[config.mk]
export PLATFORM = ihp-sg13g2
export DESIGN_NAME = seq_mult_core
export DESIGN_NICKNAME = d
export VERILOG_FILES = /design/src/rtl/seq_mult_core.sv
export SDC_FILE = /design/constraint.sdc
export NUM_CORES = 1
export LEC_CHECK = 0
export ABC_AREA = 1
export BUFFER_PORTS_ARGS = -buffer_cell sg13g2_buf_2
export CORE_ASPECT_RATIO = 1.2
export CORE_UTILIZATION = 35
export DETAILED_ROUTE_END_ITERATION = 8
export GPL_TIMING_DRIVEN = 0
export PLACE_DENSITY = 0.61
export SLEW_MARGIN = 20
export SYNTH_ARGS = -nofsm -noshare
export SYNTH_HDL_FRONTEND = slang
export SYNTH_SLANG_ARGS = --single-unit
[constraint.sdc]
create_clock -name clk -period 1.9 [get_ports clk]
set_input_delay 0.475 -clock clk [delete_from_list [all_inputs] [get_ports clk]]
set_output_delay 0.475 -clock clk [all_outputs]
set_load 0.005 [all_outputs]
[src/rtl/seq_mult_core.sv]
// Shift-add sequential multiplier with optional early exit, signed/unsigned
// operands, a start/busy/done handshake and a synchronous abort.
module seq_mult_core #(
  parameter int unsigned WIDTH      = 8,
  parameter bit          EARLY_EXIT = 1'b1
) (
  input  logic                 clk,
  input  logic                 clr_n,
  input  logic                 start,
  input  logic                 abort,
  input  logic                 signed_mode,
  input  logic [WIDTH-1:0]     a_in,
  input  logic [WIDTH-1:0]     b_in,
  output logic                 busy,
  output logic                 done,
  output logic [2*WIDTH-1:0]   product
);

  localparam int unsigned CW = $clog2(WIDTH + 1);

  typedef enum logic [2:0] {
    S_IDLE,
    S_LOAD,
    S_ADD,
    S_SHIFT,
    S_FIX,
    S_DONE
  } state_t;

  state_t             state;
  state_t             state_nxt;
  logic [2*WIDTH-1:0] a_q;
  logic [2*WIDTH-1:0] p_q;
  logic [2*WIDTH-1:0] p_fix;
  logic [WIDTH-1:0]   b_q;
  logic [CW-1:0]      cnt;
  logic               neg;
  logic [WIDTH-1:0]   a_mag;
  logic [WIDTH-1:0]   b_mag;

  // Exit test shared by LOAD (current B/cnt) and SHIFT (post-shift B/cnt).
  function automatic state_t next_test(input logic [WIDTH-1:0] b, input logic [CW-1:0] c);
    if ((EARLY_EXIT && (b == '0)) || (c == CW'(WIDTH)))
      return S_FIX;
    else if (b[0])
      return S_ADD;
    else
      return S_SHIFT;
  endfunction

  always_comb begin
    a_mag = a_in;
    b_mag = b_in;
    if (signed_mode && a_in[WIDTH-1]) a_mag = (~a_in) + {{(WIDTH-1){1'b0}}, 1'b1};
    if (signed_mode && b_in[WIDTH-1]) b_mag = (~b_in) + {{(WIDTH-1){1'b0}}, 1'b1};
    p_fix = neg ? ((~p_q) + {{(2*WIDTH-1){1'b0}}, 1'b1}) : p_q;
  end

  always_comb begin
    state_nxt = state;
    if (abort) begin
      state_nxt = S_IDLE;
    end else begin
      case (state)
        S_IDLE:  state_nxt = start ? S_LOAD : S_IDLE;
        S_LOAD:  state_nxt = next_test(b_q, cnt);
        S_ADD:   state_nxt = S_SHIFT;
        S_SHIFT: state_nxt = next_test(b_q >> 1, cnt + CW'(1));
        S_FIX:   state_nxt = S_DONE;
        S_DONE:  state_nxt = S_IDLE;
        default: state_nxt = S_IDLE;
      endcase
    end
  end

  // busy/done are registered from the next state so they track the state exactly.
  always_ff @(posedge clk or negedge clr_n) begin
    if (!clr_n) begin
      state   <= S_IDLE;
      a_q     <= '0;
      b_q     <= '0;
      p_q     <= '0;
      cnt     <= '0;
      neg     <= 1'b0;
      product <= '0;
      busy    <= 1'b0;
      done    <= 1'b0;
    end else begin
      state <= state_nxt;
      busy  <= (state_nxt != S_IDLE);
      done  <= (state_nxt == S_DONE);
      if (!abort) begin
        case (state)
          S_IDLE: begin
            if (start) begin
              a_q <= {{WIDTH{1'b0}}, a_mag};
              b_q <= b_mag;
              p_q <= '0;
              cnt <= '0;
              neg <= signed_mode & (a_in[WIDTH-1] ^ b_in[WIDTH-1]);
            end
          end
          S_ADD: p_q <= p_q + a_q;
          S_SHIFT: begin
            a_q <= a_q << 1;
            b_q <= b_q >> 1;
            cnt <= cnt + CW'(1);
          end
          S_FIX: begin
            p_q     <= p_fix;
            product <= p_fix;
          end
          default: ;
        endcase
      end
    end
  end

endmodule
==> results of run 1 <==
==> worst max-delay path, delay by kind of cell, from the launching register on <==
family          cells  cell delay (ns)
compound gates      2             0.22
flops               1             0.21
simple gates       18             1.35
==> final cells by class <==
cell class / instances / area share, %
inverters: 87 / 5.54
plain buffers: 16 / 1.33
repair buffers: 89 / 8.29
multi-input cells: 358 / 39.1
clock buffers: 17 / 8.44
flip-flops and latches: 66 / 36.5
clock inverters: 14 / 0.858
==> final timing paths <==
| path | cells past startpoint | slack [ns] | endpoint |
|---|---|---|---|
| hold / removal | 2 | 0.30 | a_q[15] |
| min in group asynchronous | 2 | 0.58 | p_q[6] |
| setup / recovery | 20 | 0.01 | p_q[15] |
| hold reg to reg | 2 | 0.30 | a_q[15] |
| setup reg to reg | 20 | 0.01 | p_q[15] |
| max in group asynchronous | 4 | 0.74 | a_q[6] |
==> timing repair <==
action,CTS,global route
pin swaps,5,11
cloned,0,0
resized for setup,9,16
endpoints found under the setup margin,18,30
setup buffers,7,17
==> cells by family after synthesis <==
kind of cell	synth area share, %
muxes	3.25
AOI/OAI and AO/OA	16.4
xor gates and xnor gates	5.00
DFF	44.5
and+or+nand+nor	22.6
buffers and inverters	8.17
==> cells in the final DEF (no fill, tap or decap), drive strengths merged, types with 16 or more instances in the layout <==
cell type,Yosys,routed
nand3,28,28
a22oi,16,16
dfrbpq,66,66
nor2,37,37
a21oi,52,52
nand2,97,97
xnor2,20,20
buf,16,122
inv,87,101
o21ai,57,57
==> flip-flops by register name (all words and copies together) (netlist names) <==
register / cells
p_q: 16
b_q: 8
neg: 1
state: 3
busy: 1
cnt: 4
product: 16
done: 1
a_q: 16
==> Yosys cell counts (all sizes together) <==
library cell and n:
a21o 2, a21oi 52, a22oi 16, buf 16
dfrbpq 66, inv 87, mux2 13, nand2 97
nand2b 10, nand3 28, nand3b 9, nand4 2
nor2 37, nor2b 1, nor3 3, nor4 3
o21ai 57, or2 2, or3 1, xnor2 20
xor2 5
==> report_power, final <==
part	switching [mW]	total, mW	internal (mW)
logic	1.21	2.01	0.801
clock network	0.524	1.80	1.28
registers	0.215	2.76	2.55
total	1.95	6.58	4.63
==> metal layers <==
layer | vias to the layer above | track usage, % | part of all wire (%)
Metal2 | 1733 | 17.5 | 52
Metal3 | 100 | 10.1 | 43
Metal5 | - | 0 | 0
Metal1 | 2001 | - | -
Metal4 | 0 | 0 | 4.7
==> through the flow <==
step           std cells  setup slack (ns)
3_5_place_dp         592            -0.113
2_1_floorplan        527             0.201
6_report             647            0.0143
5_1_grt              647            -0.128
3_3_place_gp         565           -0.0756
4_1_cts              630          0.000497
==> flow_summary_export.csv, run 1 <==
group,metric,value,unit
finish,drive_above_1_share,15.1,%
grt,grt_pass1_vias,3753,
critical_path,crit_required,2.07,ns
hold_path,hold_start,"a_q[15]",
critical_path,cp-end-kind,"flip-flop",
status,status,"finished, violations left",
clock_tree,h-tree-depth,4,
placed_design,dpl-instance-area,0.00780,mm^2
routing,vias,3834,
die,die_y,193,um
sta,fin_skew,0.0140,ns
routing,wl_metal2,8.07,mm
critical_path,crit_arrival,2.06,ns
power_and_ir_drop,power_leakage,759,nW
sta,clock.fmax,530,MHz
die,initial_core_util,35.7,%
die,n_tap_cell,0,
yosys,synth_cell_type_count,27,
yosys,synth_top_area_share,44.5,%
placed_design,port_buffers,38,
yosys,synthCells,527,
critical_path,cp_common_cell,"nand2_2",
sta,final_hold_viol_count,0,
sta,tns,0,ns
finish,fill_cells,1279,
sta,period_needed,1.89,ns
placed_design,dp_hpwl,11.5,mm
finish,final_nets,656,
power_and_ir_drop,fin_total_pwr,6.58,mW
critical_path,slowest_delay,0.21,ns
sta,rsz0062_at_grt,"yes",
finish,num_antenna_cells,0,
die,row_count,41,
clock_tree,clock-sinks,66,
critical_path,path_cells,"nand2_2 > o21ai_1 > nand2_2 > nand2_2 > nand2_2 > nand3_1 > nand3_1 > nand2_2 > nand3_1 > nand2_2 > nand3_1 > nand2_2 > nand3_1 > nand2_2 > nand3_1 > nand2_2 > nand2_2 > nand2_2 > nand3_1 > a21oi_2",
clock_tree,cts_hold_buffers,0,
yosys,synth_top_area_cell,"dfrbpq_1",
power_and_ir_drop,peakVddDrop,0.0303,V
grt,grt_pass1_wl,24.0,mm
routing,wl_per_cell,23.8,um
grt,grt_start_max_net_pins,17,
critical_path,critical_path.startpoint_type,"flip-flop",
sta,final.period_utilization,99.2,%
grt,track_usage,6.65,%
sta,worst_slew_pin_slew,0.281,ns
finish,regArea,0.00324,mm^2
die,dieArea,0.0321,mm^2
power_and_ir_drop,pwr_density_cell,741,mW/mm^2
grt,overflow,0,
finish,area_growth,22.4,%
critical_path,criticalPathCategory,"reg2reg",
routing,first_pass_iters,4,
routing,dr_wl_metal4,732,um
sta,setup_viol,0,
finish,final_util,43.7,%
placed_design,routabilityCongestion,0.491,
grt,antenna_found_initial,0,
finish,stdcell_area,0.00888,mm^2
critical_path,crit_fanout,3,
clock_tree,clk_pin_slew,0.03,ns
yosys,avgSynthCellArea,13.8,um^2
yosys,synth_area_leaders,"dfrbpq_1 45%, nand2_1 8.4%, o21ai_1 7.1%",
critical_path,worstReg2RegStart,"p_q[0]",
clock_tree,cts_root_buffer,"buf_8",
clock_tree,cts_buffer_depth,2,
hold_path,hp-class,"reg2reg",
yosys,ys_ff_latch,66,
yosys,yosysSeqAreaShare,44.5,%
critical_path,cp-startpoint,"p_q[0]",
clock_tree,cts_tree,"done",
yosys,synthesis.area,0.00726,mm^2
clock_tree,worstSkewPairLatency,0.30,ns
routing,drc_errors,0,
die,io_pins,39,
finish,multi_input_area,0.00347,mm^2
yosys,synth_warnings,1,
routing,wirelength,15.4,mm
die,die_x,166,um
routing,ant_nets,0,
status,violations,"fanout limit",
sta,relSlewSlack,88.8,%
routing,routed-wl-metal3,6.62,mm
sta,drv_fanout,1,
yosys,syn_nets,548,
sta,whs,0.299,ns
sta,maxSlewViolCount,0,
clock_tree,numCtsBuffers,17,
routing,drt_iter0_drc,212,
routing,via_per_inst,5.93,
critical_path,slowest_stage,"dfrbpq_2",
die,coreArea,0.0203,mm^2
job,max-cap-violations,0,
(Power assumes the default switching activity.)
==> run 2: changes to the inputs <==
Settings changed: CORE_UTILIZATION 35 to 50, PLACE_DENSITY 0.61 to 0.79, RECOVER_POWER set to 50.
==> run 2 against run 1 <==
  * The flow finishes with violations (fanout limit, setup timing)
  * Largest cell class unchanged
  * Largest power group unchanged
  * Global-route usage up 1.5 points
  * Hold slack worse by 0.0025 ns
  * Via count increased by 1.5%
  * Combinational power about the same
  * Clock skew is 0.0087 ns lower
  * Critical path depth is 5 lower
  * Routed wire length decreased by 8.0%
  * Power decreased by 11%
  * Sequential share of layout area is 1.6 points higher
==> flow_summary_export.csv, run 2 (same netlist as run 1, synthesis figures left out) <==
group,metric,value,unit
clock_tree,cts_tree,"done",
sta,drv_fanout,1,
sta,worst_slew_pin_slew,0.274,ns
sta,relSlewSlack,89.1,%
clock_tree,cts_buffer_depth,2,
power_and_ir_drop,p_clk_share,18.3,%
critical_path,critical_path.startpoint_type,"flip-flop",
placed_design,port_buffers,38,
critical_path,crit_required,2.12,ns
clock_tree,cts_root_buffer,"buf_4",
die,die_y,167,um
hold_path,hold_start,"abort",
power_and_ir_drop,combPwrFrac,34.4,%
die,coreArea,0.0141,mm^2
critical_path,worstReg2RegStart,"p_q[1]",
critical_path,r2r_slack,-0.05,ns
finish,stdcell_count,648,
placed_design,dp_hpwl,10.9,mm
routing,vias,3890,
clock_tree,clock-sinks,66,
clock_tree,cts_hold_buffers,0,
hold_path,whs_endpoint,"state[1]",
die,n_tap_cell,0,
routing,drc_errors,0,
placed_design,dp.cells,592,
sta,clock.fmax,513,MHz
clock_tree,numCtsBuffers,17,
status,violations,"fanout limit, setup timing",
power_and_ir_drop,p_int,3.99,mW
routing,drt_iter0_drc,264,
routing,ant_nets,0,
critical_path,crit_arrival,2.17,ns
sta,period_needed,1.95,ns
die,die_x,145,um
finish,final_nets,657,
grt,overflow,0,
power_and_ir_drop,fin_total_pwr,5.83,mW
critical_path,r2r_cells,15,
finish,num_antenna_cells,0,
clock_tree,worstSkewPairLatency,0.34,ns
sta,rsz0062_at_grt,"yes",
power_and_ir_drop,sw_frac_of_total,31.5,%
die,initial_core_util,51.6,%
sta,setup_viol,4,
power_and_ir_drop,p_sw,1.83,mW
grt,grt_start_max_net_pins,17,
critical_path,cp-end-kind,"flip-flop",
routing,first_pass_iters,4,
sta,maxSlewViolCount,0,
grt,grt_pass1_vias,3750,
finish,drive_above_1_share,14.0,%
clock_tree,h-tree-depth,4,
placed_design,routabilityCongestion,0.491,
power_and_ir_drop,seqPwrFrac,47.3,%
finish,final_common_cell,"inv_1",
grt,antenna_found_initial,0,
finish,final_util,60.5,%
die,dieArea,0.0242,mm^2
sta,setup_slack,-0.0489,ns
routing,wirelength,14.2,mm
finish,area_growth,17.2,%
finish,layout_common_cells,"98 x inv_1, 84 x nand2_1, 67 x buf_1",
finish,fill_cells,764,
power_and_ir_drop,peakVddDrop,0.00645,V
hold_path,hp-class,"in2reg",
grt,grt_pass1_wl,22.7,mm
sta,fin_skew,0.00532,ns
clock_tree,clk_pin_slew,0.03,ns
job,max-cap-violations,0,
die,row_count,34,
hold_path,holdPathStages,2,
grt,track_usage,8.18,%
status,status,"finished, violations left",
routing,wl_per_cell,21.9,um
critical_path,crit_fanout,5,
sta,whs,0.297,ns
power_and_ir_drop,pwr_density_cell,685,mW/mm^2
sta,final_hold_viol_count,0,
sta,final.period_utilization,103,%
finish,top_regs,"a_q: 16 flops, p_q: 16 flops, product: 16 flops",
routing,via_per_inst,6.00,
critical_path,criticalPathCategory,"reg2reg",
critical_path,rr_endpoint,"product[14]",
critical_path,cp-startpoint,"p_q[1]",
die,io_pins,39,
power_and_ir_drop,power_leakage,393,nW
run 2: cell count changes in the layout (fill, tap and decap cells not counted), sizes merged:
cell	previous run	this run
buf	122	123
run 2: how the worst max path moves through the flow:
stage | endpoint | cells after the start
after detailed placement | p_q[15] | 20
after global placement | p_q[15] | 15
after floorplan | p_q[15] | 20
after CTS | p_q[15] | 15
after global routing | product[15] | 15
final | product[14] | 15
run 2: layout make-up:
type	count	area (um^2)	share of cell area (%)
inverter	87	479	5.63
clock buffer	17	392	4.61
sequential	66	3240	38.1
timing repair buffer	90	729	8.58
multi-input combinational	358	3470	40.8
buffer	16	116	1.37
clock inverter	14	76.2	0.896
run 2: per-layer routing:
layer,track usage [%],up-vias,wire length (um),share of wire (%)
Metal1,-,2000,-,-
Metal2,21.9,1760,7650,54
Metal3,11.9,130,5730,40
Metal4,0.228,0,812,5.7
Metal5,0,-,0,0
run 2: worst max-delay path, stage by stage, from the launching register on:
cell and delay (ns):
dfrbpq_2 0.20, inv_2 0.06, nand3_1 0.13, nand2b_2 0.15, nor3_2 0.11, nand3_1 0.11
nand2b_2 0.15, nor2_2 0.08, inv_1 0.06, nor2_2 0.09, nand3_1 0.11, o21ai_1 0.15
buf_1 0.12, xnor2_1 0.10, buf_1 0.11, mux2_1 0.09
run 2: power by group through the flow:
stage	clock network [mW]	registers, mW	logic (mW)
global placement	0	2.75	1.74
CTS	1.08	2.74	1.91
global route	1.14	2.79	2.26
floorplan	0	2.71	1.37
finish	1.07	2.76	2.00
detailed placement	0	2.76	1.85
run 2: what timing repair did:
item	CTS	global route
resized for setup	3	14
setup buffers	13	12
pin swaps	6	7
endpoints found under the setup margin	10	31
run 2: through the flow:
step	setup WS, ns	setup TNS, ns	area, um^2
after CTS	-0.00396	-0.00396	8370
after floorplan	0.201	0	7260
after detailed placement	-0.122	-0.851	7800
after global placement	-0.0101	-0.0101	7600
final	-0.0489	-0.137	8510
after global routing	-0.198	-0.856	8510
